--- src/rtl/ram_loader.sv ---
// RAM16K front-end: CPU write pass-through in IDLE, or loader-owned constant
// fill / high-byte-first stream load into sequential addresses from 0.
module ram_loader #(
   parameter int ADDR_W = 14,
   parameter int DATA_W = 16,
   parameter int DEPTH  = 16384
) (
   input  logic              clk,
   input  logic              reset,
   input  logic              start,
   input  logic              mode,
   input  logic [ADDR_W:0]   word_count,
   input  logic [DATA_W-1:0] fill_value,
   input  logic              abort,
   input  logic [7:0]        byte_in,
   input  logic              byte_valid,
   output logic              byte_ready,
   input  logic              cpu_load,
   input  logic [ADDR_W-1:0] cpu_address,
   input  logic [DATA_W-1:0] cpu_in,
   output logic              ram_load,
   output logic [ADDR_W-1:0] ram_address,
   output logic [DATA_W-1:0] ram_in,
   output logic              busy,
   output logic              done,
   output logic              error
);

   typedef enum logic [2:0] {
      S_IDLE, S_RX_HI, S_RX_LO, S_WRITE, S_FILL, S_DONE
   } state_t;

   localparam logic [ADDR_W:0] DEPTH_C = DEPTH[ADDR_W:0];
   localparam logic [ADDR_W:0] ONE_C   = {{ADDR_W{1'b0}}, 1'b1};

   state_t              state_q;
   logic [ADDR_W-1:0]   addr_q;
   logic [ADDR_W:0]     cnt_q;
   logic [ADDR_W:0]     len_q;
   logic [DATA_W-1:0]   word_q;
   logic                busy_q;
   logic                done_q;
   logic                error_q;
   logic                byte_ready_q;
   logic [ADDR_W:0]     cnt_d;
   logic                legal;

   assign cnt_d = cnt_q + ONE_C;
   assign legal = (word_count != '0) && (word_count <= DEPTH_C);

   always_ff @(posedge clk or negedge reset) begin
      if (!reset) begin
         state_q      <= S_IDLE;
         addr_q       <= '0;
         cnt_q        <= '0;
         len_q        <= '0;
         word_q       <= '0;
         busy_q       <= 1'b0;
         done_q       <= 1'b0;
         error_q      <= 1'b0;
         byte_ready_q <= 1'b0;
      end else begin
         done_q  <= 1'b0;
         error_q <= 1'b0;
         case (state_q)
            S_IDLE: begin
               if (start) begin
                  if (legal) begin
                     len_q  <= word_count;
                     word_q <= fill_value;
                     addr_q <= '0;
                     cnt_q  <= '0;
                     busy_q <= 1'b1;
                     if (mode) begin
                        state_q <= S_FILL;
                     end else begin
                        state_q      <= S_RX_HI;
                        byte_ready_q <= 1'b1;
                     end
                  end else begin
                     error_q <= 1'b1;
                  end
               end
            end
            S_RX_HI, S_RX_LO: begin
               if (abort) begin
                  state_q      <= S_IDLE;
                  busy_q       <= 1'b0;
                  byte_ready_q <= 1'b0;
               end else if (byte_valid) begin
                  if (state_q == S_RX_HI) begin
                     word_q[15:8] <= byte_in;
                     state_q      <= S_RX_LO;
                  end else begin
                     word_q[7:0]  <= byte_in;
                     state_q      <= S_WRITE;
                     byte_ready_q <= 1'b0;
                  end
               end
            end
            S_WRITE, S_FILL: begin
               // The write of this cycle happens regardless of abort; only the successor changes.
               addr_q <= addr_q + 1'b1;
               cnt_q  <= cnt_d;
               if (abort) begin
                  state_q <= S_IDLE;
                  busy_q  <= 1'b0;
               end else if (cnt_d == len_q) begin
                  state_q <= S_DONE;
                  done_q  <= 1'b1;
               end else if (state_q == S_WRITE) begin
                  state_q      <= S_RX_HI;
                  byte_ready_q <= 1'b1;
               end
            end
            S_DONE: begin
               state_q <= S_IDLE;
               busy_q  <= 1'b0;
            end
            default: begin
               state_q      <= S_IDLE;
               busy_q       <= 1'b0;
               byte_ready_q <= 1'b0;
            end
         endcase
      end
   end

   always_comb begin
      ram_load    = 1'b0;
      ram_address = cpu_address;
      ram_in      = cpu_in;
      if (state_q == S_IDLE) begin
         ram_load = cpu_load & reset;
      end else begin
         ram_load    = reset & ((state_q == S_WRITE) || (state_q == S_FILL));
         ram_address = addr_q;
         ram_in      = word_q;
      end
   end

   assign busy       = busy_q;
   assign done       = done_q;
   assign error      = error_q;
   assign byte_ready = byte_ready_q;

endmodule

--- config.mk ---
export PLATFORM = ihp-sg13g2
export DESIGN_NAME = ram_loader
export DESIGN_NICKNAME = d
export VERILOG_FILES = /design/src/rtl/ram_loader.sv
export SDC_FILE = /design/constraint.sdc
export NUM_CORES = 1
export LEC_CHECK = 0
export BUFFER_PORTS_ARGS = -buffer_cell sg13g2_buf_2
export CAP_MARGIN = 0
export CORE_MARGIN = 20
export CORE_UTILIZATION = 55
export DETAILED_ROUTE_END_ITERATION = 10
export PLACE_DENSITY = 0.82
export SLEW_MARGIN = 20
export SYNTH_ARGS = -nofsm -noshare
export SYNTH_HDL_FRONTEND = slang
export SYNTH_SLANG_ARGS = --single-unit
--- constraint.sdc ---
create_clock -name clk -period 1.8 [get_ports clk]
set_input_delay 0.09 -clock clk [delete_from_list [all_inputs] [get_ports clk]]
set_output_delay 0.09 -clock clk [all_outputs]
set_load 0.01 [all_outputs]
Word level (Yosys, flattened, before mapping):

Index checks and enable logic that the tools add are counted.
Widths: inputs -> output; s select.

* bits in registers: 67
* output and inout bits: 35
* word-level logic and storage cells: 98

* $lt $le $gt $ge: 1
* multiplexer cells: 46
* add/sub/neg operators: 2
* bitwise logic cells: 3
* eq/ne operators: 20
* reductions and logical operators: 16

Operators by type and width (number)
* $mux 16: 5
* $mux 14: 3
* $pmux 16 s2: 1
* $mux 15: 2
* $pmux 15 s2: 1
* $pmux 14 s2: 1
* $mux 3: 8
* $mux 1: 20
* $ne 2x2->1 const B: 10
* $mux 8: 2
* $add 15x1->15 const B: 1
* $eq 15x15->1: 1
* $le 15x15->1 const B: 1
* $reduce_bool 15->1: 1
* $add 14x1->14 const B: 1
* $reduce_and 6->1: 2
* $pmux 3 s3: 1
* $reduce_and 3->1: 3
* $reduce_and 9->1: 1
* $eq 3x2->1 const B: 2
* $eq 3x3->1 const B: 2
* $ne 3x3->1 const B: 2
* $ne 4x4->1 const B: 1
* $pmux 1 s4: 1
* other kinds (12): 15

Logic depth before layout (Yosys ltp):

Gate-level depths: netlist of run 1.

* depth in word-level cells: 5
* mapped depth: 10
* mapped depth without buffers: 6

Least setup slack after synthesis of run 1:

Ideal clock, no wire load.

* path type: register to register
* start: register cnt_q[4]
* end: register byte_ready_q, in the netlist byte_ready
* path buffers: 2
* library setup time: 119 ps
* stages on the path, launching flop included: 9
* arrival: 1231 ps
* period minus slack after synthesis: 1350 ps
* path slack: 450 ps
* path through: dfrbpq_1 > buf_8 > nand4_1 > or2_1 > buf_4 > a221oi_1 > and4_1 > nand4_1 > nor2b_1

* cells in the longest elaborated chain, start to end: 4

Ends and longest elaborated chain
* from (decl): RTL line 38 `logic [ADDR_W:0] cnt_q;`
* from (signal assigned): RTL line 104 `cnt_q <= cnt_d;`
* $add 15x1->15: RTL line 48 `assign cnt_d = cnt_q + ONE_C;`
* $eq 15x15->1: RTL line 108 `end else if (cnt_d == len_q) begin`
* $ne 2x2->1 (no source line)
* $reduce_and 9->1 (no source line)
* to (signal assigned): RTL line 61 `byte_ready_q <= 1'b0;`
* to (signal assigned): RTL line 113 `byte_ready_q <= 1'b1;`
* to (signal assigned): RTL line 123 `byte_ready_q <= 1'b0;`
* to (decl): RTL line 44 `logic byte_ready_q;`

Every way passes these cells.
A chain may end at the register's enable or synchronous reset.

Worst setup path in the final report of run 1:

* start: input word_count[9]
* end: register word_q[4]

* cells in the longest elaborated chain, start to end: 4
* elaborated cells on any way between the ends: 5
* classes of those cells: order compare (1); eq/ne (1); reduce/logical (3)

Ends and longest elaborated chain
* from (decl): RTL line 12 `input logic [ADDR_W:0] word_count,`
* $le 15x15->1 / $reduce_bool 15->1 (equally long branches): RTL line 49 `assign legal = (word_count != '0) && (word_count <= DEPTH_C);`
* $logic_and 1x1->1 *: RTL line 49
* $ne 2x2->1 (no source line) *
* $reduce_and 6->1 (no source line) *
* to (signal assigned): RTL line 70 `word_q <= fill_value;`
* to (signal assigned): RTL line 95 `word_q[7:0] <= byte_in;`
* to (decl): RTL line 40 `logic [DATA_W-1:0] word_q;`

Mark *: on every way between the ends. The rest lies on a longest branch, timed or not.

==> flow_summary.ini, run 1 <==
[min_path]
hp-class = primary input to flip-flop
hold_path_startpoint = abort
holdPathEnd = busy
worstHoldPathCells = 3

[route]
firstDrtPassIters = 4
postRouteAntennaNets = 0
vias_per_cell = 6.37
metal2Wirelength_um = 9370
drt_wl_total_um = 16900
routedWlPerCell_um = 26.7
wl_metal3_um = 6710
vias = 4033
wl_metal4_um = 788
drc = 0
initialDrtViolationCount = 224

[timing]
maxSlewHeadroom_pct = 88.2
drv_fanout = 1
finalSetupTns_ps = 0
slew_violations = 0
tightest_slew_ps = 295
period_minus_slack_ps = 1660
post-route-period-util_pct = 92.3
whs_ps = 36.2
setup_violations = 0
worst_slack_ps = 138
clock_skew_ps = 4.53
final_hold_viol_count = 0
max_freq_ghz = 0.602

[synth]
syn-num-nets = 541
ys_top_cells_by_area = dfrbpq_1, mux2_1, o21ai_1, nand2_1, nor2_1
yosysMostFrequentCell = mux2_1
yosysWarningCount = 1
synth_largest_area_cell = dfrbpq_1
yosysTopAreaCellShare_pct = 42.2
ys_seq_elements = 67
synthCells = 465
synth.avg_cell_area_um2 = 16.7
ys.flop_type = dfrbpq_1
synth_common_cells = mux2_1, dfrbpq_1, o21ai_1
synth_area_um2 = 7770
seq_area_frac_synth_pct = 42.2
yosysUniqueCellTypes = 32

[worst_setup_path]
timing.rr.start = cnt_q[4]
slowest_stage = dlygate4sd3_1
startpoint_type = primary input
path_max_fanout = 8
path_buf_inv = 3
r2r-end = byte_ready
r2r_setup_slack_ps = 180
crit_path_cell_trace = dlygate4sd3_1 -> buf_2 -> nor4_1 -> nand4_1 -> mux2_1 -> a22oi_1 -> nand2_1 -> buf_1 -> mux2_1
arrival_ps = 1870
crit_family = buffers and inverters
worst_r2r_path_depth = 6
cpPeakStageDelay_ps = 370
crit_path_end_kind = flip-flop
critPathMostFrequentCell = mux2_1
required_ps = 2010
crit_type = primary input to flip-flop

[pwr]
switchingPower_mw = 1.86
power.total_mw = 6.55
p_leak_nw = 321
switching_share_pct = 28.4
power_frac_comb_pct = 38.0
power_frac_seq_pct = 44.6
irDropWorstVdd_v = 0.00690
power_density_nw_per_um2 = 690
intPower_mw = 4.69
power.share.clock_pct = 17.4

[floorplan]
die_x_um = 159
core_area_um2 = 13400
initial_core_util_pct = 57.8
die_h_um = 159
pin_count = 111
taps = 0
num_rows = 30
die_area_um2 = 25200

[final_layout]
fin_util_pct = 70.6
syn2layout_area_growth_pct = 22.1
finalNonFillerCells = 633
design_area_um2 = 9490
antenna_cells = 0
drive_gt1_share_pct = 21.6
nNetsFinal = 698

[place]
place_ws_ps = 41.9
place.gp.congestion = 0.544
dpl_cell_area_um2 = 8740
dp.cells = 585
hpwl_um = 13000
port-buffer-count = 110

[grt]
antenna_found_initial = 0
gr-total-overflow = 0
grt_usage_pct = 8.95
grt_pass1_vias = 3893
grt_pass1_wl_um = 26100
grt_max_degree = 17

[run]
max_cap_violations = 0

[clock_network]
clk_latency_ps = 330
cts_tree = done
clock_path_buffers = 2
path_clk_slew_ps = 30
htreeDepth = 4
cts_buffers = 17
cts.sinks = 67
clock-root-buffer = buf_4

[run_status]
failed_checks = max-fanout violations
status = complete, but fails checks
-- worst max-delay path by stage --
| stage | start | to | slack (ps) | cells past startpoint |
|---|---|---|---|---|
| 2_1_floorplan | cnt_q[4] | byte_ready | 450 | 8 |
| 3_3_place_gp | word_count[12] | word_q[13] | 110 | 7 |
| 3_5_place_dp | word_count[12] | word_q[8] | 40 | 7 |
| 4_1_cts | word_count[12] | word_q[12] | 10 | 8 |
| 5_1_grt | state_q[0] | ram_in[8] | -4 | 6 |
| 6_report | word_count[9] | word_q[4] | 140 | 9 |
-- area by class of cell --
class                      count  area, um^2
timing repair buffer         177        1650
multi-input combinational    346        4020
inverter                      13        70.8
clock inverter                13        70.8
sequential                    67        3280
fill                         588        3950
clock buffer                  17         392
-- cell usage in the layout (no fill, tap or decap), types with 3 or more instances in the layout --
cell	count
nor3_1	9
buf_8	16
nor4_1	4
dfrbpq_1	67
nor2_1	33
inv_1	26
buf_1	44
nand2_1	35
o21ai_1	48
xor2_1	3
or4_1	4
a22oi_1	5
nand3_1	13
nand3b_1	10
buf_2	115
a221oi_1	5
nand2b_1	12
xnor2_1	11
nand4_1	14
a21oi_1	23
a21o_1	12
and2_1	6
mux2_1	76
dlygate4sd3_1	17
or2_1	3
nor2b_1	6
and3_1	6
-- sequential cells by signal (all words and copies together), names as in the netlist --
signal      count
busy            1
byte_ready      1
len_q          15
done            1
state_q         3
word_q         16
addr_q         14
cnt_q          15
error           1
-- layer usage --
layer	global-route usage, %	up-vias	share of wire, %
Metal1	-	2018	-
Metal2	24.8	1871	55
Metal3	12.4	139	40
Metal4	0.143	5	4.7
Metal5	0	-	0.22
-- logic make-up (layout without fill, tap and decap cells) --
family	count (synthesis)	count (layout)	synth area share, %
AOI/OAI and AO/OA	93	93	11.9
xor gates and xnor gates	14	14	2.61
buffers and inverters	52	220	6.02
DFF	67	67	42.2
muxes	76	76	17.7
and+or+nand+nor	163	163	19.5
-- power by group through the flow --
stage / Clock (mW) / Combinational [mW] / Sequential [mW]
final: 1.14 / 2.49 / 2.92
after global routing: 1.23 / 2.68 / 2.97
after global placement: 0 / 2.32 / 2.93
after detailed placement: 0 / 2.42 / 2.95
after CTS: 1.16 / 2.46 / 2.93
after floorplan: 0 / 1.81 / 2.82
-- worst register-to-register path: cells and delay by family, from the launching register on --
kind	cells	stage delay, ps
DFF	1	260
and+or+nand+nor	5	970
AOI/OAI and AO/OA	1	290
-- what timing repair did --
action	in CTS	in global routing
endpoints found under the setup margin	0	27
hold endpoints to repair	16	2
setup buffers	0	1
resized for setup	0	2
hold buffers	16	1
(Power assumes the default switching activity.)
==> run 2: changes to the inputs <==
- PLACE_DENSITY: 0.82 -> 0.79
==> run 2 against run 1 <==
The flow still finishes with violations (max-fanout violations). Largest cell class unchanged. Critical endpoint is now word_q[5]. Maximum frequency up 0.55%. First-iteration DRC count up 11%. Critical path type unchanged. Clock skew about the same. Die area unchanged. Cell count up 0.32%. Hold slack better by 5.7 ps. Register-to-register slack better by 80 ps. Combinational power down 2%.
==> flow_summary.ini, run 2 (synthesis results as in run 1) <==
[run_status]
status = complete, but fails checks
failed_checks = max-fanout violations

[worst_setup_path]
path_max_fanout = 8
crit_type = primary input to flip-flop
startpoint_type = primary input
required_ps = 2010
arrival_ps = 1870
cpPeakStageDelay_ps = 370
crit_path_end_kind = flip-flop
slowest_stage = dlygate4sd3_1
crit_path_cell_trace = dlygate4sd3_1 -> buf_2 -> nor4_1 -> nand4_1 -> buf_2 -> mux2_1 -> a22oi_1 -> nand2_1 -> mux2_1

[pwr]
switching_share_pct = 27.8
irDropWorstVdd_v = 0.00947
power_density_nw_per_um2 = 680
power_frac_seq_pct = 45.2
power_frac_comb_pct = 37.5
power.share.clock_pct = 17.3
intPower_mw = 4.68
p_leak_nw = 313
switchingPower_mw = 1.80

[final_layout]
reg.largest.list = word_q (16), cnt_q (15), len_q (15)
antenna_cells = 0
largest_reg_flops = 16
nNetsFinal = 700
finalNonFillerCells = 635
top_register = word_q
fin_util_pct = 70.9
layout_common_cells = buf_2, mux2_1, dfrbpq_1
drive_gt1_share_pct = 21.6
final_common_cell = buf_2
syn2layout_area_growth_pct = 22.6

[floorplan]
core_area_um2 = 13400
pin_count = 111
initial_core_util_pct = 57.8
num_rows = 30
die_x_um = 159
die_h_um = 159
taps = 0
die_area_um2 = 25200

[timing]
tightest_slew_ps = 332
final_hold_viol_count = 0
post-route-period-util_pct = 91.8
period_minus_slack_ps = 1650
whs_ps = 41.9
drv_fanout = 1
clock_skew_ps = 4.41
max_freq_ghz = 0.605
slew_violations = 0
setup_violations = 0
maxSlewHeadroom_pct = 86.7

[route]
metal2Wirelength_um = 9140
firstDrtPassIters = 4
vias_per_cell = 6.26
drc = 0
initialDrtViolationCount = 249
vias = 3972
wl_metal3_um = 6610
drt_wl_total_um = 16600
routedWlPerCell_um = 26.1
wl_metal4_um = 824
postRouteAntennaNets = 0
top_layer = Metal4

[grt]
grt_pass1_vias = 3849
grt_usage_pct = 8.74
antenna_found_initial = 0
grt_pass1_wl_um = 25600
gr-total-overflow = 0
grt_max_degree = 17

[clock_network]
cts_tree = done
clock-root-buffer = buf_4
clock_path_buffers = 2
clk_latency_ps = 330
cts.sinks = 67
path_clk_slew_ps = 30
cts_buffers = 17
htreeDepth = 4

[place]
hpwl_um = 12900
dp.cells = 585
place.gp.congestion = 0.561
port-buffer-count = 110

[min_path]
hp-class = primary input to flip-flop

[run]
max_cap_violations = 0
## run 2: changes by cell type in the layout (fill, tap and decap cells not counted)
cell / delta
dlygate4sd3_1: +1
buf_2: -1
buf_1: +1
buf_8: +1
## run 2: critical path: cells and delay by family
kind / cells / cell delay, ps
muxes: 2 / 380
AOI/OAI and AO/OA: 1 / 140
and+or+nand+nor: 3 / 680
buffers and inverters: 3 / 580
## run 2: layer usage
layer	global-route usage [%]	up-vias
Metal2	23.8	1787
Metal4	0.196	0
Metal1	-	2025
Metal5	0	-
Metal3	12.4	160
## run 2: stage by stage
| stage | setup slack (ps) | area, um^2 | total power, mW | setup TNS (ps) |
|---|---|---|---|---|
| finish | 147 | 9530 | 6.48 | 0 |
| global route | -21.7 | 9530 | 6.83 | -31.8 |
| CTS | 13.8 | 9510 | 6.48 | 0 |
| detailed placement | 37.5 | 8750 | 5.32 | 0 |
| global placement | 106 | 8750 | 5.24 | 0 |
| floorplan | 450 | 7770 | 4.62 | 0 |
## run 2: final timing paths
check,slack [ps],to,cells after the start,startpoint
setup / recovery,150,word_q[5],9,word_count[9]
max in group asynchronous,850,addr_q[9],5,reset
hold reg to reg,310,busy,1,busy
hold / removal,40,word_q[4],3,fill_value[4]
min in group asynchronous,330,word_q[3],2,reset
setup reg to reg,260,addr_q[7],8,state_q[0]
## run 2: layout make-up
class	count	area, um^2
fillers	613	3910
multi-input cells	346	4020
repair buffers	179	1690
clock inverters	13	70.8
clock buffers	17	392
flip-flops and latches	67	3280
inverters	13	70.8
## run 2: power groups by stage
stage	combinational, mW	clock, mW	sequential (mW)
finish	2.43	1.12	2.93
global route	2.65	1.20	2.98
CTS	2.41	1.14	2.93
detailed placement	2.37	0	2.95
global placement	2.30	0	2.94
floorplan	1.81	0	2.82
## run 2: repair_timing
item | 4_1_cts | 5_1_grt
setup endpoints to repair | 0 | 25
setup buffers | 0 | 2
endpoints found under the hold margin | 19 | 0
hold buffers | 18 | 0
resized for setup | 0 | 2
==> run 3: changes to the inputs <==
==> constraint.sdc (replaced) <==
create_clock -name clk -period 1.8 [get_ports clk]
set_input_delay 0.54 -clock clk [delete_from_list [all_inputs] [get_ports clk]]
set_output_delay 0.54 -clock clk [all_outputs]
set_load 0.01 [all_outputs]
==> run 3 against run 2 <==
The flow still finishes with violations (max-fanout violations). Via count rose by 0.65%. Non-clock buffer count rose by 6. Count of clock-buffer cells in the layout did not move.
==> flow_summary.ini, run 3 (synthesis results as in run 1) <==
[worst_setup_path]
path_max_fanout = 8
arrival_ps = 1190
crit_path_end_kind = output port
startpoint_type = flip-flop
worst_r2r_path_depth = 14
required_ps = 1260
crit_type = flip-flop to output port

[timing]
post-route-period-util_pct = 96.3
setup_violations = 0
period_minus_slack_ps = 1730
rsz0062_at_grt = yes
slew_violations = 0
finalSetupTns_ps = 0
clock_skew_ps = 5.43
maxSlewHeadroom_pct = 85.6
worst_slack_ps = 66.7
drv_fanout = 1
tightest_slew_ps = 360
final_hold_viol_count = 0
max_freq_ghz = 0.577

[final_layout]
fillCellCount = 624
top_register = word_q
reg.largest.list = word_q (16), cnt_q (15), len_q (15)
fin_util_pct = 71.1
final_common_cell = buf_2
largest_reg_flops = 16
nNetsFinal = 706
drive_gt1_share_pct = 24.2
layout_common_cells = buf_2, mux2_1, dfrbpq_1
antenna_cells = 0
design_area_um2 = 9570
syn2layout_area_growth_pct = 23.0

[floorplan]
die_x_um = 159
initial_core_util_pct = 57.8
core_area_um2 = 13400
pin_count = 111
die_area_um2 = 25200
num_rows = 30
die_h_um = 159
taps = 0

[clock_network]
cts_tree = done
cts_buffers = 17
path_clk_slew_ps = 30
cts.sinks = 67
clock_path_buffers = 2
htreeDepth = 4
clk_latency_ps = 340
hold_buffers = 0
clock-root-buffer = buf_4

[run_status]
status = complete, but fails checks
failed_checks = max-fanout violations

[pwr]
irDropWorstVdd_v = 0.0102
power.total_mw = 6.74
power_density_nw_per_um2 = 705
p_leak_nw = 309

[run]
max_cap_violations = 0

[grt]
grt_usage_pct = 8.90
grt_pass1_vias = 3898
grt_max_degree = 17
antenna_found_initial = 0
gr-total-overflow = 0
grt_pass1_wl_um = 26000

[route]
drt_wl_total_um = 16500
metal2Wirelength_um = 9010
vias = 3998
routedWlPerCell_um = 25.8
top_layer = Metal5
wl_metal4_um = 869
wl_metal3_um = 6630
vias_per_cell = 6.24
postRouteAntennaNets = 0
firstDrtPassIters = 5
initialDrtViolationCount = 204
drc = 0

[place]
place.gp.congestion = 0.563
place_ws_ps = -84.6
port-buffer-count = 110
hpwl_um = 13200
dpl_cell_area_um2 = 8970

[min_path]
hp-class = flip-flop to flip-flop
worstHoldPathCells = 1
-- run 3: cell count changes in the layout (fill, tap and decap cells not counted), sizes merged --
cell         delta
dlygate4sd3    -18
buf            +24
-- run 3: final timing paths --
check	slack, ps	to	from
min in group asynchronous	520	busy	reset
max reg2reg	160	cnt_q[10]	state_q[0]
min reg2reg	310	addr_q[6]	addr_q[6]
min	310	addr_q[6]	addr_q[6]
max in group asynchronous	750	addr_q[13]	reset
max	70	ram_in[7]	state_q[0]
-- run 3: metal layers --
metal | vias up | track usage (%)
Metal1 | 2044 | -
Metal5 | - | 0
Metal2 | 1793 | 24.4
Metal4 | 3 | 0.107
Metal3 | 158 | 12.6
-- run 3: area by class of cell --
cell class	instances	area, um^2	share of cell area (%)
Inverter	13	70.8	0.740
Clock buffer	17	392	4.10
Multi-Input combinational cell	346	4040	42.2
Clock inverter	13	70.8	0.740
Timing Repair Buffer	185	1710	17.9
Sequential cell	67	3290	34.4
-- run 3: critical path, stage by stage (launching register included) --
cell	delay, ps
dfrbpq_2	210
nor3_2	130
buf_8	120
buf_8	70
buf_8	80
mux2_1	160
buf_2	90
-- run 3: through the flow --
step | hold slack, ps | std cells
finish | 314 | 641
CTS | 318 | 640
global route | 328 | 641
detailed placement | 309 | 602
global placement | 299 | 601
floorplan | 284 | 465
-- run 3: report_power, final --
part,total (mW),internal [mW],switching [mW]
combinational,2.70,1.52,1.18
sequential,2.92,2.67,0.253
clock,1.12,0.691,0.432
-- run 3: repair_timing --
item | in CTS | in global routing
setup buffers | 8 | 4
gates resized for setup | 7 | 8
endpoints found under the setup margin | 29 | 80
pin swaps | 1 | 1
